===== src/rtl/dmem_pkg.sv =====
// rtl/dmem_pkg.sv - shared encodings and helpers for the byte-lane data-memory unit
// Contents: access-size encodings, FSM state type, clog2 and lane-count legality helpers.
package dmem_pkg;

  // Access size as log2(bytes).
  localparam logic [1:0] SZ_B = 2'd0;
  localparam logic [1:0] SZ_H = 2'd1;
  localparam logic [1:0] SZ_W = 2'd2;
  localparam logic [1:0] SZ_D = 2'd3;

  typedef enum logic [1:0] {
    ST_IDLE  = 2'd0,
    ST_ISSUE = 2'd1,
    ST_WAIT  = 2'd2,
    ST_RESP  = 2'd3
  } state_t;

  function automatic int clog2(input int value);
    int r;
    int v;
    r = 0;
    v = value - 1;
    while (v > 0) begin
      r = r + 1;
      v = v >> 1;
    end
    return r;
  endfunction

  function automatic bit lanes_ok(input int lanes);
    return (lanes == 4) || (lanes == 8);
  endfunction

endpackage


===== src/rtl/dmem_lane_rotator.sv =====
// rtl/dmem_lane_rotator.sv - combinational byte-lane rotate/mask (stores) and un-rotate/extend (loads)
// Ports: off/size/is_unsigned - access offset, clamped log2 size, zero-extend select
//        wdata -> wdata_rot, lane_mask : store data placed on lanes, lanes touched
//        rdata -> rdata_ext            : lane bytes gathered LSB-first and extended
module dmem_lane_rotator import dmem_pkg::*; #(
  parameter int LANES = 4
) (
  input  logic [clog2(LANES)-1:0] off,
  input  logic [1:0]              size,
  input  logic                    is_unsigned,
  input  logic [8*LANES-1:0]      wdata,
  input  logic [8*LANES-1:0]      rdata,
  output logic [LANES-1:0]        lane_mask,
  output logic [8*LANES-1:0]      wdata_rot,
  output logic [8*LANES-1:0]      rdata_ext
);

  localparam int LG = clog2(LANES);

  int              nbytes;
  logic [LG-1:0]   lane;
  logic            fill;

  always_comb begin
    nbytes    = 1 << size;
    lane_mask = '0;
    wdata_rot = '0;
    rdata_ext = '0;
    lane      = '0;
    fill      = 1'b0;
    // Access byte k lives on lane (off+k); the LG-bit add wraps modulo LANES.
    for (int k = 0; k < LANES; k++) begin
      lane = off + LG'(k);
      if (k < nbytes) begin
        lane_mask[lane]         = 1'b1;
        wdata_rot[lane*8 +: 8]  = wdata[k*8 +: 8];
        rdata_ext[k*8 +: 8]     = rdata[lane*8 +: 8];
      end
    end
    // Full-width accesses never reach the fill loop, so is_unsigned is moot there.
    fill = !is_unsigned && rdata_ext[nbytes*8-1];
    for (int k = 0; k < LANES; k++) begin
      if (k >= nbytes) begin
        rdata_ext[k*8 +: 8] = {8{fill}};
      end
    end
  end

endmodule


===== src/rtl/dmem_lane_unit.sv =====
// rtl/dmem_lane_unit.sv - byte-lane data-memory access unit between load/store stage and LANES byte banks
// Ports: clk, rst (sync, active-high)
//        req_valid/req_ready/req_we/req_addr/req_size/req_unsigned/req_wdata : request
//        rsp_valid/rsp_rdata : one-cycle response pulse, held load data
//        bank_en/bank_we/bank_addr/bank_wdata/bank_rdata : per-lane bank interface
module dmem_lane_unit import dmem_pkg::*; #(
  parameter int LANES   = 4,
  parameter int ADDR_W  = 32,
  parameter int BANK_AW = 10,
  parameter int MEM_LAT = 1
) (
  input  logic                     clk,
  input  logic                     rst,
  input  logic                     req_valid,
  output logic                     req_ready,
  input  logic                     req_we,
  input  logic [ADDR_W-1:0]        req_addr,
  input  logic [1:0]               req_size,
  input  logic                     req_unsigned,
  input  logic [8*LANES-1:0]       req_wdata,
  output logic                     rsp_valid,
  output logic [8*LANES-1:0]       rsp_rdata,
  output logic [LANES-1:0]         bank_en,
  output logic [LANES-1:0]         bank_we,
  output logic [LANES*BANK_AW-1:0] bank_addr,
  output logic [8*LANES-1:0]       bank_wdata,
  input  logic [8*LANES-1:0]       bank_rdata
);

  localparam int         DW     = 8 * LANES;
  localparam int         LG     = clog2(LANES);
  localparam int         CW     = clog2(MEM_LAT + 1);
  localparam logic [1:0] SZ_MAX = (LANES == 8) ? SZ_D : SZ_W;

  generate
    if (!lanes_ok(LANES)) begin : g_lanes_check
      $error("dmem_lane_unit: LANES must be 4 or 8");
    end
  endgenerate

  state_t               state, state_n;
  logic                 accept, capture;
  logic                 we_q, uns_q;
  logic [LG-1:0]        off_q;
  logic [1:0]           size_q;
  logic [CW-1:0]        cnt;

  logic [LG-1:0]        req_off, rot_off;
  logic [BANK_AW-1:0]   base_row;
  logic [1:0]           req_size_c, rot_size;
  logic [LANES-1:0]     lane_mask;
  logic [DW-1:0]        wdata_rot, rdata_ext;
  logic [LANES*BANK_AW-1:0] rows;
  logic                 unused_addr;

  assign req_off     = req_addr[LG-1:0];
  assign base_row    = req_addr[LG +: BANK_AW];
  assign req_size_c  = (req_size > SZ_MAX) ? SZ_MAX : req_size;
  assign unused_addr = ^req_addr[ADDR_W-1:LG+BANK_AW];

  // Store geometry is needed while IDLE (registered into the bank outputs on
  // accept); load extension is needed only in WAIT from the registered request.
  assign rot_off  = (state == ST_IDLE) ? req_off : off_q;
  assign rot_size = (state == ST_IDLE) ? req_size_c : size_q;

  dmem_lane_rotator #(.LANES(LANES)) u_rot (
    .off         (rot_off),
    .size        (rot_size),
    .is_unsigned (uns_q),
    .wdata       (req_wdata),
    .rdata       (bank_rdata),
    .lane_mask   (lane_mask),
    .wdata_rot   (wdata_rot),
    .rdata_ext   (rdata_ext)
  );

  // Lanes below the offset hold the bytes that spilled past the end of the
  // base row, so they address the next row (wrapping silently at the top).
  always_comb begin
    rows = '0;
    for (int j = 0; j < LANES; j++) begin
      if (lane_mask[j]) begin
        rows[j*BANK_AW +: BANK_AW] = base_row + {{(BANK_AW-1){1'b0}}, (LG'(j) < req_off)};
      end
    end
  end

  always_ff @(posedge clk) begin
    if (rst) state <= ST_IDLE;
    else     state <= state_n;
  end

  always_comb begin
    state_n   = state;
    req_ready = 1'b0;
    rsp_valid = 1'b0;
    accept    = 1'b0;
    capture   = 1'b0;
    case (state)
      ST_IDLE: begin
        req_ready = 1'b1;
        if (req_valid) begin
          accept  = 1'b1;
          state_n = ST_ISSUE;
        end
      end
      ST_ISSUE: state_n = we_q ? ST_RESP : ST_WAIT;
      ST_WAIT: begin
        if (cnt == '0) begin
          capture = 1'b1;
          state_n = ST_RESP;
        end
      end
      ST_RESP: begin
        rsp_valid = 1'b1;
        state_n   = ST_IDLE;
      end
      default: state_n = ST_IDLE;
    endcase
  end

  always_ff @(posedge clk) begin
    if (rst) begin
      we_q       <= 1'b0;
      uns_q      <= 1'b0;
      off_q      <= '0;
      size_q     <= '0;
      cnt        <= '0;
      rsp_rdata  <= '0;
      bank_en    <= '0;
      bank_we    <= '0;
      bank_addr  <= '0;
      bank_wdata <= '0;
    end else begin
      // Bank outputs are a one-cycle pulse: set on accept, cleared otherwise.
      bank_en    <= '0;
      bank_we    <= '0;
      bank_addr  <= '0;
      bank_wdata <= '0;
      if (accept) begin
        we_q       <= req_we;
        uns_q      <= req_unsigned;
        off_q      <= req_off;
        size_q     <= req_size_c;
        bank_en    <= lane_mask;
        bank_we    <= req_we ? lane_mask : '0;
        bank_addr  <= rows;
        bank_wdata <= req_we ? wdata_rot : '0;
      end
      if (state == ST_ISSUE) begin
        cnt <= CW'(MEM_LAT - 1);
        if (we_q) rsp_rdata <= '0;
      end
      if (state == ST_WAIT && cnt != '0) cnt <= cnt - 1'b1;
      if (capture) rsp_rdata <= rdata_ext;
    end
  end

endmodule


===== config.mk =====
export PLATFORM = ihp-sg13g2
export DESIGN_NAME = dmem_lane_unit
export DESIGN_NICKNAME = d
export VERILOG_FILES = /design/src/rtl/dmem_pkg.sv /design/src/rtl/dmem_lane_rotator.sv /design/src/rtl/dmem_lane_unit.sv
export SDC_FILE = /design/constraint.sdc
export NUM_CORES = 1
export LEC_CHECK = 0
export BUFFER_PORTS_ARGS = -buffer_cell sg13g2_buf_2
export CAP_MARGIN = 20
export CORE_ASPECT_RATIO = 0.8
export CORE_MARGIN = 20
export CORE_UTILIZATION = 53
export DETAILED_ROUTE_END_ITERATION = 6
export PLACE_DENSITY = 0.91
export SETUP_SLACK_MARGIN = 0.1
export SLEW_MARGIN = 20
export SYNTH_ARGS = -nofsm -noshare
export SYNTH_HDL_FRONTEND = slang
export SYNTH_SLANG_ARGS = --single-unit

===== constraint.sdc =====
create_clock -name clk -period 1.8 [get_ports clk]
set_input_delay 0.36 -clock clk [delete_from_list [all_inputs] [get_ports clk]]
set_output_delay 0.36 -clock clk [all_outputs]
set_load 0.02 [all_outputs]

==> flow_summary.ini, run 1 <==
[run_status]
status = complete, but fails checks
violations = max-fanout violations

[clocking]
clk_latency_ps = 370
root_buffer = buf_8
clock_path_buffers = 3
clkSinkCount = 120
cts-buffers-inserted = 49
hold_buffers = 0
htreeDepth = 5
cts_tree = done
clk_pin_slew_ps = 20

[timing]
slew_violations = 0
skew_ps = 7.77
rsz0062_at_grt = false
finalHoldViolCount = 0
fmax_ghz = 0.619
tightest_slew_ps = 343
setup_viol = 0
drv_fanout = 1
fin_crit_sh_pct = 89.8
period_needed_ps = 1620
setup_tns_ps = 0
maxSlewHeadroom_pct = 86.3

[setup_path]
worst_ep_arrival_time_ps = 1850
critPathBufInv = 2
crit_slowest_cell = buf_1
critPathRequiredTime_ps = 2040
crit_path_end_kind = register
cp-start-kind = register
rrSetupSlack_ps = 180
crit_family = multiplexers
r2r-end = rsp_rdata[10]
rr_startpoint = state[0]
crit_start = state[0]
crit_path_cell_trace = or2_2 -> inv_4 -> mux2_2 -> buf_1 -> mux4_1 -> a22oi_1 -> nand2_1
critical_path_class = reg -> reg
endpoint = rsp_rdata[10]
cpPeakStageDelay_ps = 310
crit_fanout = 8
r2r.worst_path.cells = 7
cp.depth = 7

[yosys]
synth-seq-cells = 120
syn_inst = 636
yosysWarnings = 1
synth_cell_types = 32
synth-seq-area-share_pct = 48.0
syn_area_um2 = 12200
yosys_most_used_dff = dfrbpq_1
syn_avg_cell_area_um2 = 19.3

[die]
num_io_pins = 217
die_y_um = 176
die_area_um2 = 36900
dieWidth_um = 210
tap_cells = 0
coreArea_um2 = 22400
rows = 35
start_util_pct = 54.6

[placed_design]
port-buffer-count = 196
gp_congestion = 0.605
dp.cells = 952
hpwl_um = 23100

[drt]
routed-via-count = 5903
totalWireLength_um = 30000
drtPass1Iterations = 5
via_per_inst = 5.84
wire_per_inst_um = 29.7
drc_errors = 0
drt_iter0_drc = 336
ant_nets = 0

[finish]
mostFrequentLayoutCells = 211 x buf_2, 120 x dfrbpq_1, 120 x tiehi
area_growth_syn_to_layout_pct = 33.6
final_common_cell = buf_2
final_cells = 1011
layout.nets = 1108
n_antenna_cell = 0
drive_above_1_share_pct = 26.8

[grt]
grt_pass1_vias = 6004
grt-ovfl-total = 0
antenna_found_initial = 0
gr-usage-all-layers_pct = 10.7
grt_pass1_wl_um = 44600
grt_max_degree = 17

[flow_run]
cap_viol_max_count = 0

[hold_path]
hold_path_class = in -> reg

[power_and_ir_drop]
p_leak_nw = 511
vdd_drop_max_uv = 15800
p_per_area_nw_per_um2 = 535
[cell usage after synthesis, types with 4 or more instances]
cell type,n,share of area (%)
a21o_1,9,0.93
a21oi_1,24,1.8
a221oi_1,23,2.7
a22oi_1,30,2.7
and2_1,25,1.9
and3_1,6,0.62
buf_1,40,2.4
buf_2,18,1.3
buf_4,10,1.2
buf_8,4,0.77
dfrbpq_1,120,48
inv_1,19,0.84
mux2_1,24,3.6
mux4_1,45,14
nand2_1,65,3.9
nand3_1,25,1.9
nand4_1,5,0.44
nor2_1,73,4.3
nor3_1,15,1.1
o21ai_1,8,0.59
xnor2_1,9,1.1
xor2_1,23,2.7
[layer usage]
layer / GRT usage (%) / wire length (um)
Metal2: 27.4 / 15600
Metal3: 16.5 / 13000
Metal4: 0.182 / 1260
Metal5: 0 / 61
[area by class of cell]
| class | instances | area, um2 |
|---|---|---|
| inverters | 20 | 114 |
| fillers | 939 | 6050 |
| flip-flops and latches | 120 | 5880 |
| tie cells | 120 | 871 |
| multi-input cells | 423 | 5560 |
| repair buffers | 271 | 2390 |
| clock buffers | 49 | 1500 |
| clock inverters | 8 | 43.5 |
[through the flow]
stage / instance area, um2 / total power, W / worst slack [ps] / hold WS (ps) / util, %
after floorplan: 13100 / 0.00472 / 331 / 278 / -
after global placement: 14800 / 0.00501 / 152 / 296 / 65.9
after detailed placement: 14800 / 0.00504 / 116 / 302 / 65.9
after CTS: 16300 / 0.00874 / 101 / 152 / 72.8
after global routing: 16400 / 0.00899 / 99.0 / 153 / 73.0
final: 16400 / 0.00876 / 184 / 172 / 73.0
[power breakdown]
part           total, W  switching [W]  internal [W]
combinational   0.00125       0.000656      0.000591
clock           0.00370        0.00106       0.00264
sequential      0.00381      0.0000364       0.00377
[state kept, by name, indices dropped and copies added (netlist names)]
| register | flops |
|---|---|
| state | 2 |
| rsp_rdata | 32 |
| bank_addr | 40 |
| we_q | 1 |
| size_q | 2 |
| bank_we | 4 |
| off_q | 2 |
| uns_q | 1 |
| bank_wdata | 32 |
| bank_en | 4 |
[what timing repair did]
item / in CTS / in global routing
setup buffers: 1 / 1
setup endpoints to repair: 2 / 46
resized for setup: 1 / 11
cloned: 0 / 0
pin swaps: 0 / 1
[how the worst min path moves through the flow]
stage / from / to / cells after the start
floorplan: we_q / we_q / 2
global placement: we_q / we_q / 2
detailed placement: we_q / we_q / 2
CTS: req_addr[11] / bank_addr[39] / 2
global route: req_we / bank_we[3] / 2
finish: req_we / bank_we[3] / 2
[logic make-up after synthesis]
group	after synthesis	share of synthesized area, %
flip-flops	120	48.0
other	1	0.0593
buffers and inverters	92	6.59
multiplexers	70	17.7
AO/OA/AOI/OAI	94	8.69
AND/OR/NAND/NOR	227	15.1
XOR/XNOR	32	3.79
(Power assumes the default switching activity.)
==> inputs of run 2 (changes only) <==
--- a/config.mk
+++ b/config.mk
@@ -9,9 +9,9 @@
 export CAP_MARGIN = 20
 export CORE_ASPECT_RATIO = 0.8
 export CORE_MARGIN = 20
-export CORE_UTILIZATION = 53
+export CORE_UTILIZATION = 58
 export DETAILED_ROUTE_END_ITERATION = 6
-export PLACE_DENSITY = 0.91
+export PLACE_DENSITY = 0.95
 export SETUP_SLACK_MARGIN = 0.1
 export SLEW_MARGIN = 20
 export SYNTH_ARGS = -nofsm -noshare
==> constraint.sdc (replaced) <==
create_clock -name clk -period 2.1 [get_ports clk]
set_input_delay 0.21 -clock clk [delete_from_list [all_inputs] [get_ports clk]]
set_output_delay 0.21 -clock clk [all_outputs]
set_load 0.02 [all_outputs]
==> run 2 against run 1 <==
Against the previous run:
- the flow still finishes with violations (max-fanout violations)
- critical endpoint is now rsp_rdata[26]
- count of clock-buffer cells in the layout stayed put
- routed wire length up 1.9%
- flip-flop and latch count stayed put
- worst hold slack got worse by 140 ps
- sequential power decreased by 14%
- fmax down 14%
- non-clock buffer count down 10
==> flow_summary.ini, run 2 (same netlist as run 1, synthesis figures left out) <==
[timing]
setup_tns_ps = 0
rsz0062_at_grt = false
slew_violations = 0
period_needed_ps = 1880
tightest_slew_ps = 357
drv_fanout = 1
setup_viol = 0
fmax_ghz = 0.533
maxSlewHeadroom_pct = 85.8
skew_ps = 6.72
fin_crit_sh_pct = 89.3
finalHoldViolCount = 0

[setup_path]
r2r.worst_path.cells = 8
worst_ep_arrival_time_ps = 2100
cp-start-kind = register
crit_path_end_kind = register
critPathRequiredTime_ps = 2320
crit_fanout = 8
critical_path_class = reg -> reg

[clocking]
hold_buffers = 0
cts_tree = done
cts-buffers-inserted = 49
cts_setup_buffers = 0
htreeDepth = 5
root_buffer = buf_8
clock_path_buffers = 3
clk_pin_slew_ps = 20
clkSinkCount = 120
postCtsResizedCells = 0
clk_latency_ps = 360

[finish]
post-route-util_pct = 80.1
fillCellCount = 748
layout.nets = 1098
drive_above_1_share_pct = 24.8
top_regs = bank_addr x40, bank_wdata x32, rsp_rdata x32
area_growth_syn_to_layout_pct = 32.4
largest-register = bank_addr
n_antenna_cell = 0
mostFrequentLayoutCells = 196 x buf_2, 120 x dfrbpq_1, 120 x tiehi
final_cells = 1001
largest_register_ffs = 40
final_common_cell = buf_2

[die]
dieWidth_um = 202
rows = 33
die_y_um = 170
start_util_pct = 60.5
tap_cells = 0
num_io_pins = 217
die_area_um2 = 34400
coreArea_um2 = 20200

[run_status]
status = complete, but fails checks
violations = max-fanout violations

[grt]
grt_pass1_vias = 6015
gr-usage-all-layers_pct = 11.7
grt_max_degree = 17
grt_pass1_wl_um = 45500
antenna_found_initial = 0
grt-ovfl-total = 0

[drt]
routed-via-count = 6038
drtPass1Iterations = 5
wire_per_inst_um = 30.5
ant_nets = 0
drt_iter0_drc = 368
totalWireLength_um = 30600
drc_errors = 0
via_per_inst = 6.03

[power_and_ir_drop]
p_per_area_nw_per_um2 = 462
vdd_drop_max_uv = 9080
p_leak_nw = 384

[hold_path]
hold_path_class = in -> reg
hold_depth = 3

[placed_design]
port-buffer-count = 196
hpwl_um = 22700
dp.cells = 944
gp_congestion = 0.596

[flow_run]
cap_viol_max_count = 0
## run 2: changes by cell type in the layout (fill, tap and decap cells not counted), moves of 2 or more
| cell | before | now |
|---|---|---|
| buf_2 | 211 | 196 |
| mux2_1 | 22 | 24 |
| buf_1 | 56 | 65 |
| mux2_2 | 3 | 1 |
| buf_4 | 3 | 0 |
## run 2: critical path, stage by stage, from the launching register on
cell,delay (ps)
dfrbpq_1,260
or2_2,160
inv_4,60
mux2_1,230
buf_1,210
buf_1,290
mux2_1,230
a221oi_1,180
a221oi_1,110
## run 2: power by group
group / internal, W / switching, W
Combinational: 0.000486 / 0.000566
Clock: 0.00226 / 0.000916
Sequential: 0.00323 / 0.0000316
## run 2: path summary, 6_finish.rpt
check / to / slack, ps / start
setup / recovery: rsp_rdata[26] / 220 / state[0]
hold / removal: uns_q / 30 / req_unsigned
setup reg to reg: rsp_rdata[26] / 220 / state[0]
hold reg to reg: rsp_rdata[15] / 290 / rsp_rdata[15]
## run 2: area by class of cell
type | instances | area [um2] | share of cell area (%)
Clock buffer | 49 | 1500 | 9.28
Timing Repair Buffer | 261 | 2250 | 13.9
Tie cell | 120 | 871 | 5.37
Inverter | 20 | 114 | 0.705
Sequential cell | 120 | 5880 | 36.3
Multi-Input combinational cell | 423 | 5550 | 34.2
Clock inverter | 8 | 43.5 | 0.269
## run 2: routing by layer
| layer | GRT usage [%] | vias to the layer above | wire [um] |
|---|---|---|---|
| Metal1 | - | 2990 | - |
| Metal2 | 31.7 | 2760 | 16500 |
| Metal3 | 16.8 | 278 | 12500 |
| Metal4 | 0.236 | 10 | 1550 |
| Metal5 | 0 | - | 69 |
## run 2: per-stage QoR
stage | power, W | hold WS, ps | instance area (um2) | setup slack [ps]
after CTS | 0.00749 | 19.1 | 16200 | 233
after detailed placement | 0.00430 | 278 | 14700 | 320
after global routing | 0.00770 | 5.96 | 16200 | 125
after floorplan | 0.00405 | 278 | 13100 | 631
after global placement | 0.00427 | 275 | 14700 | 378
final | 0.00750 | 27.7 | 16200 | 224
==> inputs of run 3 (changes only) <==
--- a/config.mk
+++ b/config.mk
@@ -11,6 +11,8 @@
 export CORE_MARGIN = 20
 export CORE_UTILIZATION = 58
 export DETAILED_ROUTE_END_ITERATION = 6
+export GPL_TIMING_DRIVEN = 0
+export HOLD_SLACK_MARGIN = 0.08
 export PLACE_DENSITY = 0.95
 export SETUP_SLACK_MARGIN = 0.1
 export SLEW_MARGIN = 20
==> run 3 against run 2 <==
Against the previous run:
- the run still ends with max-fanout violations unresolved
- sequential power about the same
- clock power about the same
- worst hold slack improved by 77 ps
- cell count increased by 5.3%
- global-route usage increased by 1.3 points
- routed wire length increased by 14%
- register-to-register slack got worse by 80 ps
- cell area increased by 3.9%
- total power increased by 2.4%
- utilization increased by 3.2 points
- setup slack got worse by 75 ps
- largest cell class unchanged
- highest routed layer unchanged
==> flow_summary.ini, run 3 (same netlist as run 1, synthesis figures left out) <==
[run_status]
status = complete, but fails checks
violations = max-fanout violations

[die]
num_io_pins = 217
dieWidth_um = 202
coreArea_um2 = 20200
rows = 33
die_y_um = 170
start_util_pct = 60.5
tap_cells = 0
die_area_um2 = 34400

[setup_path]
cpPeakStageDelay_ps = 210
critPathBufInv = 7
cp-start-kind = register
crit_start = state[0]
crit_path_end_kind = register
rrSetupSlack_ps = 150
cp.depth = 12
critPathRequiredTime_ps = 2310
critical_path_class = reg -> reg
crit_family = buffers and inverters
crit_path_cell_trace = buf_8 -> or2_2 -> inv_4 -> mux2_1 -> buf_1 -> buf_1 -> and3_1 -> a22oi_1 -> buf_4 -> buf_8 -> buf_1 -> a221oi_1
worst_ep_arrival_time_ps = 2160
r2r-end = rsp_rdata[24]
rr_startpoint = state[0]
path_common_cell = buf_1
crit_slowest_cell = buf_1
endpoint = rsp_rdata[24]
crit_fanout = 8
r2r.worst_path.cells = 12

[placed_design]
port-buffer-count = 187
gp_congestion = 0.597
hpwl_um = 25300
post_dp_cell_area_um2 = 15100

[drt]
ant_nets = 0
via_per_inst = 6.22
drtPass1Iterations = 5
wire_per_inst_um = 33.1
totalWireLength_um = 34900
routed-via-count = 6560
drt_iter0_drc = 507
drc_errors = 0

[clocking]
root_buffer = buf_8
htreeDepth = 5
cts-buffers-inserted = 49
clk_latency_ps = 370
cts_tree = done
clk_pin_slew_ps = 30
clkSinkCount = 120
clock_path_buffers = 3

[hold_path]
hold_path_class = in -> reg
hold_start = req_addr[10]

[finish]
post-route-util_pct = 83.3
area_growth_syn_to_layout_pct = 37.6
largest-register = bank_addr
top_regs = bank_addr x40, bank_wdata x32, rsp_rdata x32
layout.nets = 1151
final_common_cell = buf_2
largest_register_ffs = 40
n_antenna_cell = 0
mostFrequentLayoutCells = 214 x buf_2, 120 x dfrbpq_1, 120 x tiehi
drive_above_1_share_pct = 26.9
design_area_um2 = 16900

[timing]
fin_hold_ws_ps = 105
finalHoldViolCount = 0
fin_crit_sh_pct = 92.9
period_needed_ps = 1950
tightest_slew_ps = 477
fmax_ghz = 0.513
drv_fanout = 1
maxSlewHeadroom_pct = 81.0
setup_tns_ps = 0
skew_ps = 12.2
rsz0062_at_grt = false
setup_viol = 0
slew_violations = 0

[grt]
grt_max_degree = 17
grt-ovfl-total = 0
grt_pass1_vias = 6483
grt_pass1_wl_um = 49900
antenna_found_initial = 0
gr-usage-all-layers_pct = 12.9

[power_and_ir_drop]
finalPower_w = 0.00767
vdd_drop_max_uv = 6810
p_per_area_nw_per_um2 = 455
p_leak_nw = 358

[flow_run]
cap_viol_max_count = 0
run 3: routing by layer:
layer   share of wire, %  global-route usage (%)  wire, um
Metal5              0.31                       0       109
Metal4               7.3                   0.839      2560
Metal3                42                    19.5     14800
Metal2                50                    33.3     17400
run 3: repair_timing:
| item | in CTS | in global routing |
|---|---|---|
| setup endpoints to repair | 47 | 26 |
| gates resized for setup | 10 | 7 |
| hold endpoints to repair | 10 | 0 |
| pin swaps | 0 | 0 |
| setup buffers | 0 | 3 |
| hold buffers | 6 | 0 |
run 3: through the flow:
stage,std cells,setup WS [ps]
6_report,1054,149
5_1_grt,1054,100
4_1_cts,1051,115
3_5_place_dp,988,-230
3_3_place_gp,942,479
2_1_floorplan,755,631
run 3: worst min path at each step:
stage	to	slack [ps]	cells past startpoint
after floorplan	we_q	280	2
after global placement	we_q	290	2
after detailed placement	we_q	300	2
after CTS	bank_addr[38]	80	2
after global routing	bank_addr[38]	90	2
final	bank_addr[38]	110	2
run 3: final cells by class:
| cell class | instances | area, um2 |
|---|---|---|
| Clock inverter | 8 | 43.5 |
| Clock buffer | 49 | 1500 |
| Inverter | 20 | 114 |
| Buffer | 72 | 693 |
| Timing Repair Buffer | 242 | 2200 |
| Multi-Input combinational cell | 423 | 5550 |
| Fill cell | 705 | 3390 |
| Tie cell | 120 | 871 |
| Sequential cell | 120 | 5880 |
run 3: power by group:
| part | internal, W | total [W] | switching [W] |
|---|---|---|---|
| registers | 0.00323 | 0.00326 | 0.0000305 |
| clock network | 0.00227 | 0.00320 | 0.000932 |
| logic | 0.000566 | 0.00121 | 0.000647 |
| total | 0.00606 | 0.00767 | 0.00161 |
